[src/rtl/bf16_op_scheduler_if.sv]
// Requester and accelerator bundle for the bf16 op scheduler.
// master = environment side, slave = scheduler side.
interface bf16_op_scheduler_if #(
    parameter int NUM_REQ = 2
);
    logic [NUM_REQ-1:0]    req_valid;
    logic [NUM_REQ-1:0]    req_ready;
    logic [4*NUM_REQ-1:0]  req_operation;
    logic [16*NUM_REQ-1:0] req_operand_a;
    logic [16*NUM_REQ-1:0] req_operand_b;
    logic [16*NUM_REQ-1:0] req_operand_c;

    logic        acc_enable;
    logic [3:0]  acc_operation;
    logic [15:0] acc_operand_a;
    logic [15:0] acc_operand_b;
    logic [15:0] acc_operand_c;
    logic [15:0] acc_result;
    logic [3:0]  acc_fpcsr;
    logic        acc_valid;

    logic [NUM_REQ-1:0] rsp_valid;
    logic [15:0]        rsp_result;
    logic [3:0]         rsp_fpcsr;

    modport master (
        output req_valid, req_operation,
        output req_operand_a, req_operand_b, req_operand_c,
        output acc_result, acc_fpcsr, acc_valid,
        input  req_ready, acc_enable, acc_operation,
        input  acc_operand_a, acc_operand_b, acc_operand_c,
        input  rsp_valid, rsp_result, rsp_fpcsr
    );

    modport slave (
        input  req_valid, req_operation,
        input  req_operand_a, req_operand_b, req_operand_c,
        input  acc_result, acc_fpcsr, acc_valid,
        output req_ready, acc_enable, acc_operation,
        output acc_operand_a, acc_operand_b, acc_operand_c,
        output rsp_valid, rsp_result, rsp_fpcsr
    );
endinterface

[src/rtl/bf16_op_scheduler.sv]
// Round-robin sharing of one bf16 accelerator between NUM_REQ requesters,
// with an owner-tag FIFO routing in-order results back to their issuers.
module bf16_op_scheduler #(
    parameter int NUM_REQ         = 2,
    parameter int MAX_OUTSTANDING = 4
) (
    input  logic                 clk,
    input  logic                 reset_n,
    bf16_op_scheduler_if.slave   bus,
    input  logic                 flags_clear,
    output logic [3:0]           sticky_fpcsr,
    output logic                 spurious_err,
    output logic                 busy
);
    localparam int TW = (NUM_REQ > 2) ? $clog2(NUM_REQ) : 1;
    localparam int PW = (MAX_OUTSTANDING > 1) ? $clog2(MAX_OUTSTANDING) : 1;
    localparam int CW = PW + 1;
    localparam logic [CW-1:0] MAX_CNT = CW'(MAX_OUTSTANDING);
    localparam logic [TW-1:0] LAST    = TW'(NUM_REQ - 1);

    logic [TW-1:0]      rr_ptr;
    logic [TW-1:0]      gidx;
    logic [TW-1:0]      head;
    logic               found;
    logic [NUM_REQ-1:0] grant;
    logic [NUM_REQ-1:0] rsp_hot;
    logic [CW-1:0]      count;
    logic [CW-1:0]      count_nxt;
    logic [PW-1:0]      wr_ptr;
    logic [PW-1:0]      rd_ptr;
    logic [TW-1:0]      tag_mem [MAX_OUTSTANDING];
    logic               full;
    logic               accept;
    logic               complete;

    always_comb begin : arb
        int idx;
        found = 1'b0;
        gidx  = '0;
        grant = '0;
        idx   = 0;
        for (int k = 0; k < NUM_REQ; k++) begin
            idx = int'(rr_ptr) + k;
            if (idx >= NUM_REQ)
                idx = idx - NUM_REQ;
            if (!found && bus.req_valid[idx]) begin
                found = 1'b1;
                gidx  = TW'(idx);
            end
        end
        if (found)
            grant[gidx] = 1'b1;
    end

    // Full is judged on the registered count only, so a completion in the
    // same cycle cannot open a slot combinationally.
    assign full          = (count == MAX_CNT);
    assign bus.req_ready = full ? '0 : grant;
    assign accept        = |(bus.req_valid & bus.req_ready);
    assign complete      = bus.acc_valid && (count != '0);
    assign head          = tag_mem[rd_ptr];

    always_comb begin
        rsp_hot = '0;
        rsp_hot[head] = 1'b1;
    end

    always_comb begin
        count_nxt = count;
        if (accept && !complete)
            count_nxt = count + 1'b1;
        else if (!accept && complete)
            count_nxt = count - 1'b1;
    end

    always_ff @(posedge clk) begin
        if (accept)
            tag_mem[wr_ptr] <= gidx;
    end

    always_ff @(posedge clk or negedge reset_n) begin
        if (!reset_n) begin
            rr_ptr            <= '0;
            count             <= '0;
            wr_ptr            <= '0;
            rd_ptr            <= '0;
            busy              <= 1'b0;
            bus.acc_enable    <= 1'b0;
            bus.acc_operation <= '0;
            bus.acc_operand_a <= '0;
            bus.acc_operand_b <= '0;
            bus.acc_operand_c <= '0;
            bus.rsp_valid     <= '0;
            bus.rsp_result    <= '0;
            bus.rsp_fpcsr     <= '0;
            sticky_fpcsr      <= '0;
            spurious_err      <= 1'b0;
        end else begin
            count          <= count_nxt;
            busy           <= (count_nxt != '0);
            bus.acc_enable <= accept;
            if (accept) begin
                bus.acc_operation <= bus.req_operation[gidx*4 +: 4];
                bus.acc_operand_a <= bus.req_operand_a[gidx*16 +: 16];
                bus.acc_operand_b <= bus.req_operand_b[gidx*16 +: 16];
                bus.acc_operand_c <= bus.req_operand_c[gidx*16 +: 16];
                wr_ptr            <= wr_ptr + 1'b1;
                rr_ptr            <= (gidx == LAST) ? '0 : gidx + 1'b1;
            end
            bus.rsp_valid <= complete ? rsp_hot : '0;
            if (complete) begin
                bus.rsp_result <= bus.acc_result;
                bus.rsp_fpcsr  <= bus.acc_fpcsr;
                rd_ptr         <= rd_ptr + 1'b1;
            end
            if (bus.acc_valid && (count == '0))
                spurious_err <= 1'b1;
            sticky_fpcsr <= (flags_clear ? 4'h0 : sticky_fpcsr)
                          | (complete ? bus.acc_fpcsr : 4'h0);
        end
    end
endmodule

[src/flat_wrapper.sv]
// flat-port wrapper written by rule: the top's interface ports become plain ports
module bf16_op_scheduler_flat 
#(
    parameter int NUM_REQ         = 2,
    parameter int MAX_OUTSTANDING = 4
)
  (clk, reset_n, flags_clear, sticky_fpcsr, spurious_err, busy, bus_req_valid, bus_req_operation, bus_req_operand_a, bus_req_operand_b, bus_req_operand_c, bus_acc_result, bus_acc_fpcsr, bus_acc_valid, bus_req_ready, bus_acc_enable, bus_acc_operation, bus_acc_operand_a, bus_acc_operand_b, bus_acc_operand_c, bus_rsp_valid, bus_rsp_result, bus_rsp_fpcsr);
  bf16_op_scheduler_if #(.NUM_REQ(NUM_REQ)) bus_i ();
  input  logic clk;
  input  logic reset_n;
  input  logic flags_clear;
  output logic [3:0] sticky_fpcsr;
  output logic spurious_err;
  output logic busy;
  input wire logic [$bits(bus_i.req_valid)-1:0] bus_req_valid;
  input wire logic [$bits(bus_i.req_operation)-1:0] bus_req_operation;
  input wire logic [$bits(bus_i.req_operand_a)-1:0] bus_req_operand_a;
  input wire logic [$bits(bus_i.req_operand_b)-1:0] bus_req_operand_b;
  input wire logic [$bits(bus_i.req_operand_c)-1:0] bus_req_operand_c;
  input wire logic [$bits(bus_i.acc_result)-1:0] bus_acc_result;
  input wire logic [$bits(bus_i.acc_fpcsr)-1:0] bus_acc_fpcsr;
  input wire logic [$bits(bus_i.acc_valid)-1:0] bus_acc_valid;
  output wire logic [$bits(bus_i.req_ready)-1:0] bus_req_ready;
  output wire logic [$bits(bus_i.acc_enable)-1:0] bus_acc_enable;
  output wire logic [$bits(bus_i.acc_operation)-1:0] bus_acc_operation;
  output wire logic [$bits(bus_i.acc_operand_a)-1:0] bus_acc_operand_a;
  output wire logic [$bits(bus_i.acc_operand_b)-1:0] bus_acc_operand_b;
  output wire logic [$bits(bus_i.acc_operand_c)-1:0] bus_acc_operand_c;
  output wire logic [$bits(bus_i.rsp_valid)-1:0] bus_rsp_valid;
  output wire logic [$bits(bus_i.rsp_result)-1:0] bus_rsp_result;
  output wire logic [$bits(bus_i.rsp_fpcsr)-1:0] bus_rsp_fpcsr;
  assign bus_i.req_valid = bus_req_valid;
  assign bus_i.req_operation = bus_req_operation;
  assign bus_i.req_operand_a = bus_req_operand_a;
  assign bus_i.req_operand_b = bus_req_operand_b;
  assign bus_i.req_operand_c = bus_req_operand_c;
  assign bus_i.acc_result = bus_acc_result;
  assign bus_i.acc_fpcsr = bus_acc_fpcsr;
  assign bus_i.acc_valid = bus_acc_valid;
  assign bus_req_ready = bus_i.req_ready;
  assign bus_acc_enable = bus_i.acc_enable;
  assign bus_acc_operation = bus_i.acc_operation;
  assign bus_acc_operand_a = bus_i.acc_operand_a;
  assign bus_acc_operand_b = bus_i.acc_operand_b;
  assign bus_acc_operand_c = bus_i.acc_operand_c;
  assign bus_rsp_valid = bus_i.rsp_valid;
  assign bus_rsp_result = bus_i.rsp_result;
  assign bus_rsp_fpcsr = bus_i.rsp_fpcsr;
  bf16_op_scheduler #(.NUM_REQ(NUM_REQ), .MAX_OUTSTANDING(MAX_OUTSTANDING)) u_core (.clk(clk), .reset_n(reset_n), .bus(bus_i), .flags_clear(flags_clear), .sticky_fpcsr(sticky_fpcsr), .spurious_err(spurious_err), .busy(busy));
endmodule
[config.mk]
export PLATFORM = ihp-sg13g2
export DESIGN_NAME = bf16_op_scheduler_flat
export DESIGN_NICKNAME = d
export VERILOG_FILES = /design/src/rtl/bf16_op_scheduler_if.sv /design/src/rtl/bf16_op_scheduler.sv /design/src/flat_wrapper.sv
export SDC_FILE = /design/constraint.sdc
export NUM_CORES = 1
export LEC_CHECK = 0
export BUFFER_PORTS_ARGS = -buffer_cell sg13g2_buf_1
export CORE_MARGIN = 22
export CORE_UTILIZATION = 28
export DETAILED_ROUTE_END_ITERATION = 8
export PLACE_DENSITY = 0.55
export SYNTH_ARGS = -nofsm -noshare
export SYNTH_HDL_FRONTEND = slang
export SYNTH_SLANG_ARGS = --single-unit
export TNS_END_PERCENT = 10
[constraint.sdc]
create_clock -name clk -period 2.53 [get_ports clk]
set_input_delay 0.1265 -clock clk [delete_from_list [all_inputs] [get_ports clk]]
set_output_delay 0.1265 -clock clk [all_outputs]
set_load 0.01 [all_outputs]
==> flow_summary.yaml, run 1 <==
placed_design:
  hpwl_microns: 15890
  routabilityCongestion: 0.6238
  dp_cells: 548
  io_buffers: 212
  preCtsSetupSlack_ns: 1.133
global_route:
  grt_max_degree: 17
  grt.overflow.total: 0
  track_usage_pct: 5.755
  grt_pass1_vias: 3642
  grt_pass1_wl_microns: 28090
  antenna_found_initial: 0
synth:
  synth_most_common_cell: "mux2_1"
  netlist_area_sq_um: 7894
  synth_area_leader_cell: "dfrbpq_1"
  synthCells: 313
  synth.distinct_cells: 30
  synth_top_area_share_pct: 57.71
  ys_top_cells_by_area: "dfrbpq_1, mux2_1, buf_8"
  ys_seq_area_share_pct: 57.71
  ys_ff_latch: 93
  synthTopCellsByCount: "mux2_1, dfrbpq_1, o21ai_1"
  synth.avg_cell_area_sq_um: 25.22
  synth_ff_type: "dfrbpq_1"
  yosysWarningCount: 1
outcome:
  status: "finished, violations left"
  violations: "max-fanout violations"
finish:
  fillers: 1741
  drive_above_1_share_pct: 3.952
  n_antenna_cell: 0
  nets: 711
  syn_to_final_growth_pct: 31.35
  multi_input_area_sq_um: 2896
  regArea_sq_um: 4556
  layoutNonFillerInstCount: 582
  final_core_utilization_pct: 37.22
die:
  dieWidth_microns: 211.9
  dieHeight_microns: 211.9
  initial_core_util_pct: 28.33
  die_area_sq_um: 44910
  row_count: 44
  core_region_area_sq_um: 27860
  taps: 0
  pin_count: 213
setup_path:
  worstSetupStartpointType: "flip-flop"
  critPathSlowestCell: "buf_1"
  crit_top_cell: "buf_1"
  max_stage_delay_ns: 0.24
  worstPathArrival_ns: 1.34
  end_kind: "output pin"
  cp_max_fo: 8
  path_class: "flip-flop to output pin"
  required_ns: 2.40
  cp_cell_sequence: "inv_1, a21oi_2, buf_1, buf_1, and2_1, buf_1"
  r2r_slack_ns: 1.17
drt:
  drc: 0
  drtPass1Iterations: 4
  drt_iter0_markers: 104
  wl_per_cell_microns: 32.37
  routed_wl_microns: 18840
  avgViaCountPerCell: 5.296
  num_vias: 3082
  antenna_left: 0
sta:
  tightest_slew_ns: 0.3145
  maxSlewViolCount: 0
  max_freq_ghz: 0.6837
  fin_crit_sh_pct: 57.81
  slew_headroom_pct: 87.46
  fin_ws_ns: 1.067
  rsz0062_at_grt: "false"
  drv_fanout: 1
  fin_crit_ns: 1.463
  setup_viol: 0
  hold_viol: 0
  fin_skew_ns: 0.003989
  tns_ns: 0
clock_network:
  cts_sinks: 93
  htreeDepth: 4
  insertion_delay_ns: 0.30
  numCtsBuffers: 17
  clk_path_buf_depth: 2
  root_buffer: "buf_8"
  cts_tree: "done"
  path_clk_slew_ns: 0.03
hold_path:
  holdCritPathClass: "input port to flip-flop"
flow_run:
  maxCapViolCount: 0
power_and_ir_drop:
  finalPower_w: 0.005387
  p_per_area_nw_per_um2: 519.5
  p_leak_nw: 1162
  peakVddDrop_mv: 4.610
[metal layers]
metal	up-vias	wire [microns]	GRT usage (%)
Metal1	1703	-	-
Metal2	1363	10450	14.13
Metal3	16	8323	9.392
Metal4	0	70	0
Metal5	-	0	0
[cells by family (layout without fill, tap and decap cells)]
group / count (synthesis) / after routing / share of synthesized area, %
simple gates: 35 / 35 / 3.907
xor+xnor: 4 / 4 / 0.7355
buf+inv: 31 / 297 / 5.516
other cells: 1 / 4 / 0.09193
compound gates: 24 / 24 / 3.055
flops: 93 / 93 / 57.71
mux: 125 / 125 / 28.98
[metrics by stage]
| step | instance area [sq um] | hold slack, ns |
|---|---|---|
| after CTS | 10370 | 0.0009861 |
| after global routing | 10370 | 0.001988 |
| after detailed placement | 9375 | 0.2889 |
| after floorplan | 7916 | 0.2075 |
| final | 10370 | 0.02561 |
| after global placement | 9375 | 0.2812 |
[layout make-up]
cell class / count / share of cell area (%)
Inverter: 12 / 0.6824
Clock inverter: 3 / 0.1575
Multi-Input combinational cell: 188 / 27.93
Timing Repair Buffer: 265 / 19.79
Sequential cell: 93 / 43.94
Tie cell: 4 / 0.2800
Clock buffer: 17 / 7.227
[critical path: cells and delay by family (launching register included)]
kind | cells | cell delay [ns]
flops | 1 | 0.17
simple gates | 1 | 0.12
buf+inv | 4 | 0.59
compound gates | 1 | 0.16
[state kept, by name, summed over array words and instances (netlist names)]
signal	cells
u_core.bus.acc_operand_a	16
u_core.bus.acc_operand_b	16
u_core.bus.acc_operand_c	16
u_core.bus.rsp_result	16
u_core.bus.acc_operation	4
u_core.bus.rsp_fpcsr	4
u_core.sticky_fpcsr	4
u_core.tag_mem	4
u_core.count	3
u_core.bus.rsp_valid	2
u_core.rd_ptr	2
u_core.wr_ptr	2
u_core.bus.acc_enable	1
u_core.busy	1
u_core.rr_ptr	1
u_core.spurious_err	1
[layout by cell type, fill, tap and decap left out]
cell           instances
inv_4                  1
nor2_1                 7
buf_16                16
mux2_1               124
a21oi_2                1
xnor2_1                4
o21ai_1               12
mux4_1                 1
or2_1                  1
buf_1                250
buf_8                  1
nand3_1                3
nand3b_1               1
nand2_1                8
tiehi                  4
and2_1                 2
dlygate4sd3_1         14
a21o_1                 2
a22oi_1                3
nand2b_1               4
and4_1                 1
inv_1                 14
nor2_2                 1
buf_2                  1
dfrbpq_1              93
nor3_2                 1
nor2b_1                4
nor3_1                 2
a21o_2                 1
a21oi_1                5
[what timing repair did]
item / 4_1_cts / 5_1_grt
setup buffers: 0 / 0
gates resized for setup: 0 / 0
hold buffers: 14 / 0
hold endpoints to repair: 18 / 0
[report_power, final]
part / switching (W) / internal, W / total (W)
Sequential: 0.000170 / 0.00264 / 0.00281
Combinational: 0.000555 / 0.000633 / 0.00119
Clock: 0.000438 / 0.000949 / 0.00139
Total: 0.00116 / 0.00422 / 0.00539
[worst paths after layout]
path                            depth (start not counted)                             start                                 endpoint
worst max-delay path                                    6         u_core.rr_ptr$_DFFE_PN0P_                         bus_req_ready[1]
worst min-delay path                                    2                bus_acc_result[11]    u_core.bus.rsp_result[11]$_DFFE_PN0P_
worst max register to register                          6         u_core.count[0]$_DFF_PN0_  u_core.bus.acc_operand_c[2]$_DFFE_PN0P_
worst min register to register                          2  u_core.sticky_fpcsr[0]$_DFF_PN0_         u_core.sticky_fpcsr[0]$_DFF_PN0_
max in group asynchronous                               4                           reset_n      u_core.bus.rsp_fpcsr[2]$_DFFE_PN0P_
min in group asynchronous                               1                           reset_n     u_core.bus.rsp_result[2]$_DFFE_PN0P_
Power figures use the tool's default switching activity.
==> inputs of run 2 (changes only) <==
--- a/config.mk
+++ b/config.mk
@@ -5,11 +5,12 @@
 export SDC_FILE = /design/constraint.sdc
 export NUM_CORES = 1
 export LEC_CHECK = 0
+export ABC_AREA = 1
 export BUFFER_PORTS_ARGS = -buffer_cell sg13g2_buf_1
 export CORE_MARGIN = 22
 export CORE_UTILIZATION = 28
 export DETAILED_ROUTE_END_ITERATION = 8
-export PLACE_DENSITY = 0.55
+export PLACE_DENSITY = 0.58
 export SYNTH_ARGS = -nofsm -noshare
 export SYNTH_HDL_FRONTEND = slang
 export SYNTH_SLANG_ARGS = --single-unit
==> constraint.sdc (replaced) <==
create_clock -name clk -period 1.31 [get_ports clk]
set_input_delay 0.0655 -clock clk [delete_from_list [all_inputs] [get_ports clk]]
set_output_delay 0.0655 -clock clk [all_outputs]
set_load 0.01 [all_outputs]
==> run 2 against run 1 <==
Net effect:
- global-route usage increased by 0.55 points
- worst hold slack got worse by 0.011 ns
- clock skew up 0.0064 ns
- the flow still finishes with violations (max-fanout violations)
- highest routed layer unchanged
- largest cell class unchanged
- register-to-register slack worse by 1.0 ns
- count of clock-buffer cells in the layout did not move
- largest power group unchanged
==> flow_summary.yaml, run 2 <==
synth:
  synthCells: 438
  synth.distinct_cells: 18
  ys_ff_latch: 93
  synth_area_leader_cell: "dfrbpq_1"
  synth_top_area_share_pct: 59.76
  synthTopCellsByCount: "dfrbpq_1, o21ai_1, a21oi_1"
  ys_seq_area_share_pct: 59.76
  ys_top_cells_by_area: "dfrbpq_1, o21ai_1, a21oi_1"
  synth_most_common_cell: "dfrbpq_1"
  yosysWarningCount: 1
  synth_ff_type: "dfrbpq_1"
  synth.avg_cell_area_sq_um: 17.41
  netlist_area_sq_um: 7624
clock_network:
  numCtsBuffers: 17
  cts_sinks: 93
  root_buffer: "buf_8"
  insertion_delay_ns: 0.30
  htreeDepth: 4
  cts_tree: "done"
  clk_path_buf_depth: 2
  path_clk_slew_ns: 0.03
drt:
  routed_wl_microns: 20610
  drc: 0
  wl_per_cell_microns: 26.63
  drt_iter0_markers: 156
  num_vias: 4173
  avgViaCountPerCell: 5.391
  antenna_left: 0
  drtPass1Iterations: 4
sta:
  fin_crit_ns: 1.187
  setup_viol: 0
  hold_viol: 0
  fin_ws_ns: 0.1235
  tightest_slew_ns: 0.2347
  maxSlewViolCount: 0
  max_freq_ghz: 0.8428
  fin_crit_sh_pct: 90.57
  tns_ns: 0
  fin_skew_ns: 0.01041
  drv_fanout: 1
  rsz0062_at_grt: "false"
  slew_headroom_pct: 90.64
finish:
  fin_area_sq_um: 11370
  nets: 903
  final_cell_mix: "buf_1, dfrbpq_1, o21ai_1"
  fillers: 1634
  final_core_utilization_pct: 42.50
  syn_to_final_growth_pct: 49.19
  final_common_cell: "buf_1"
  drive_above_1_share_pct: 5.685
  n_antenna_cell: 0
placed_design:
  routabilityCongestion: 0.5905
  post_dp_cell_area_sq_um: 9640
  io_buffers: 212
  preCtsSetupSlack_ns: 0.1054
  hpwl_microns: 16500
hold_path:
  holdCritPathClass: "input port to flip-flop"
  whs_path_depth: 3
setup_path:
  required_ns: 1.48
  worstSetupStartpointType: "flip-flop"
  ff2ff_path_depth: 9
  cp_max_fo: 8
  path_class: "flip-flop to flip-flop"
  end_kind: "flip-flop"
  worstPathArrival_ns: 1.35
outcome:
  status: "finished, violations left"
  violations: "max-fanout violations"
global_route:
  antenna_found_initial: 0
  grt.overflow.total: 0
  grt_pass1_wl_microns: 31080
  grt_pass1_vias: 4372
  track_usage_pct: 6.307
  grt_max_degree: 17
power_and_ir_drop:
  p_per_area_nw_per_um2: 955.7
  peakVddDrop_mv: 11.11
  p_leak_nw: 1045
die:
  core_region_area_sq_um: 26760
  dieWidth_microns: 209.0
  pin_count: 213
  die_area_sq_um: 43690
  taps: 0
  initial_core_util_pct: 28.49
  row_count: 43
  dieHeight_microns: 209.0
flow_run:
  maxCapViolCount: 0
[run 2: worst paths after layout]
check	from	end	slack, ns
worst max-delay path	u_core.count[0]$_DFF_PN0_	u_core.bus.acc_operand_a[2]$_DFFE_PN0P_	0.12
worst min-delay path	bus_req_operand_b[23]	u_core.bus.acc_operand_b[7]$_DFFE_PN0P_	0.01
worst max register to register	u_core.count[0]$_DFF_PN0_	u_core.bus.acc_operand_a[2]$_DFFE_PN0P_	0.12
worst min register to register	u_core.spurious_err$_DFFE_PN0P_	u_core.spurious_err$_DFFE_PN0P_	0.28
max in group asynchronous	reset_n	u_core.bus.acc_operand_a[0]$_DFFE_PN0P_	0.70
min in group asynchronous	reset_n	u_core.bus.acc_operand_c[5]$_DFFE_PN0P_	0.14
[run 2: layout make-up]
class                      instances  area, sq um  area share (%)
clock inverter                     3        16.33          0.1436
inverter                          22        119.8           1.053
timing repair buffer             340         3186           28.01
tie                                4        29.03          0.2552
sequential                        93         4556           40.05
clock buffer                      17        749.3           6.588
multi-input combinational        295         2718           23.90
[run 2: repair_timing]
action                     in CTS  in global routing
hold endpoints to repair       59                  1
setup buffers                   0                  0
setup endpoints to repair       0                  6
gates resized for setup         0                  3
hold buffers                   58                  1
[run 2: per-stage QoR]
stage               cells  hold WS (ns)  total power, W
finish                774       0.01430         0.01087
global route          774      0.001372         0.01146
CTS                   773     0.0003817         0.01102
detailed placement    695        0.2477        0.008170
global placement      694        0.2503        0.008092
floorplan             441        0.1465        0.006900
[run 2: logic make-up after synthesis]
kind of cell / Yosys count / synth area share [%]
xor+xnor: 5 / 0.9519
buf+inv: 49 / 4.498
mux: 16 / 3.808
other cells: 1 / 0.09519
compound gates: 130 / 15.54
simple gates: 144 / 15.35
flops: 93 / 59.76
[run 2: worst max-delay path: stages, from the launching register on]
cell and delay [ns]:
dfrbpq_1 0.20, nor2_1 0.15, nand2_1 0.13, inv_1 0.06
a21oi_2 0.06, buf_8 0.11, buf_2 0.09, buf_1 0.13
nor2_1 0.09, a21oi_1 0.05
[run 2: metal layers]
| metal | GRT usage [%] | share of wire [%] | routed length (microns) |
|---|---|---|---|
| Metal3 | 9.502 | 41 | 8511 |
| Metal4 | 0.08977 | 3.2 | 666 |
| Metal5 | 0 | 0 | 0 |
| Metal2 | 16.43 | 55 | 11430 |
[run 2: power by group]
group,internal [W],switching [W]
Clock,0.00183,0.000846
Sequential,0.00526,0.000363
Combinational,0.00115,0.00141
Total,0.00825,0.00262
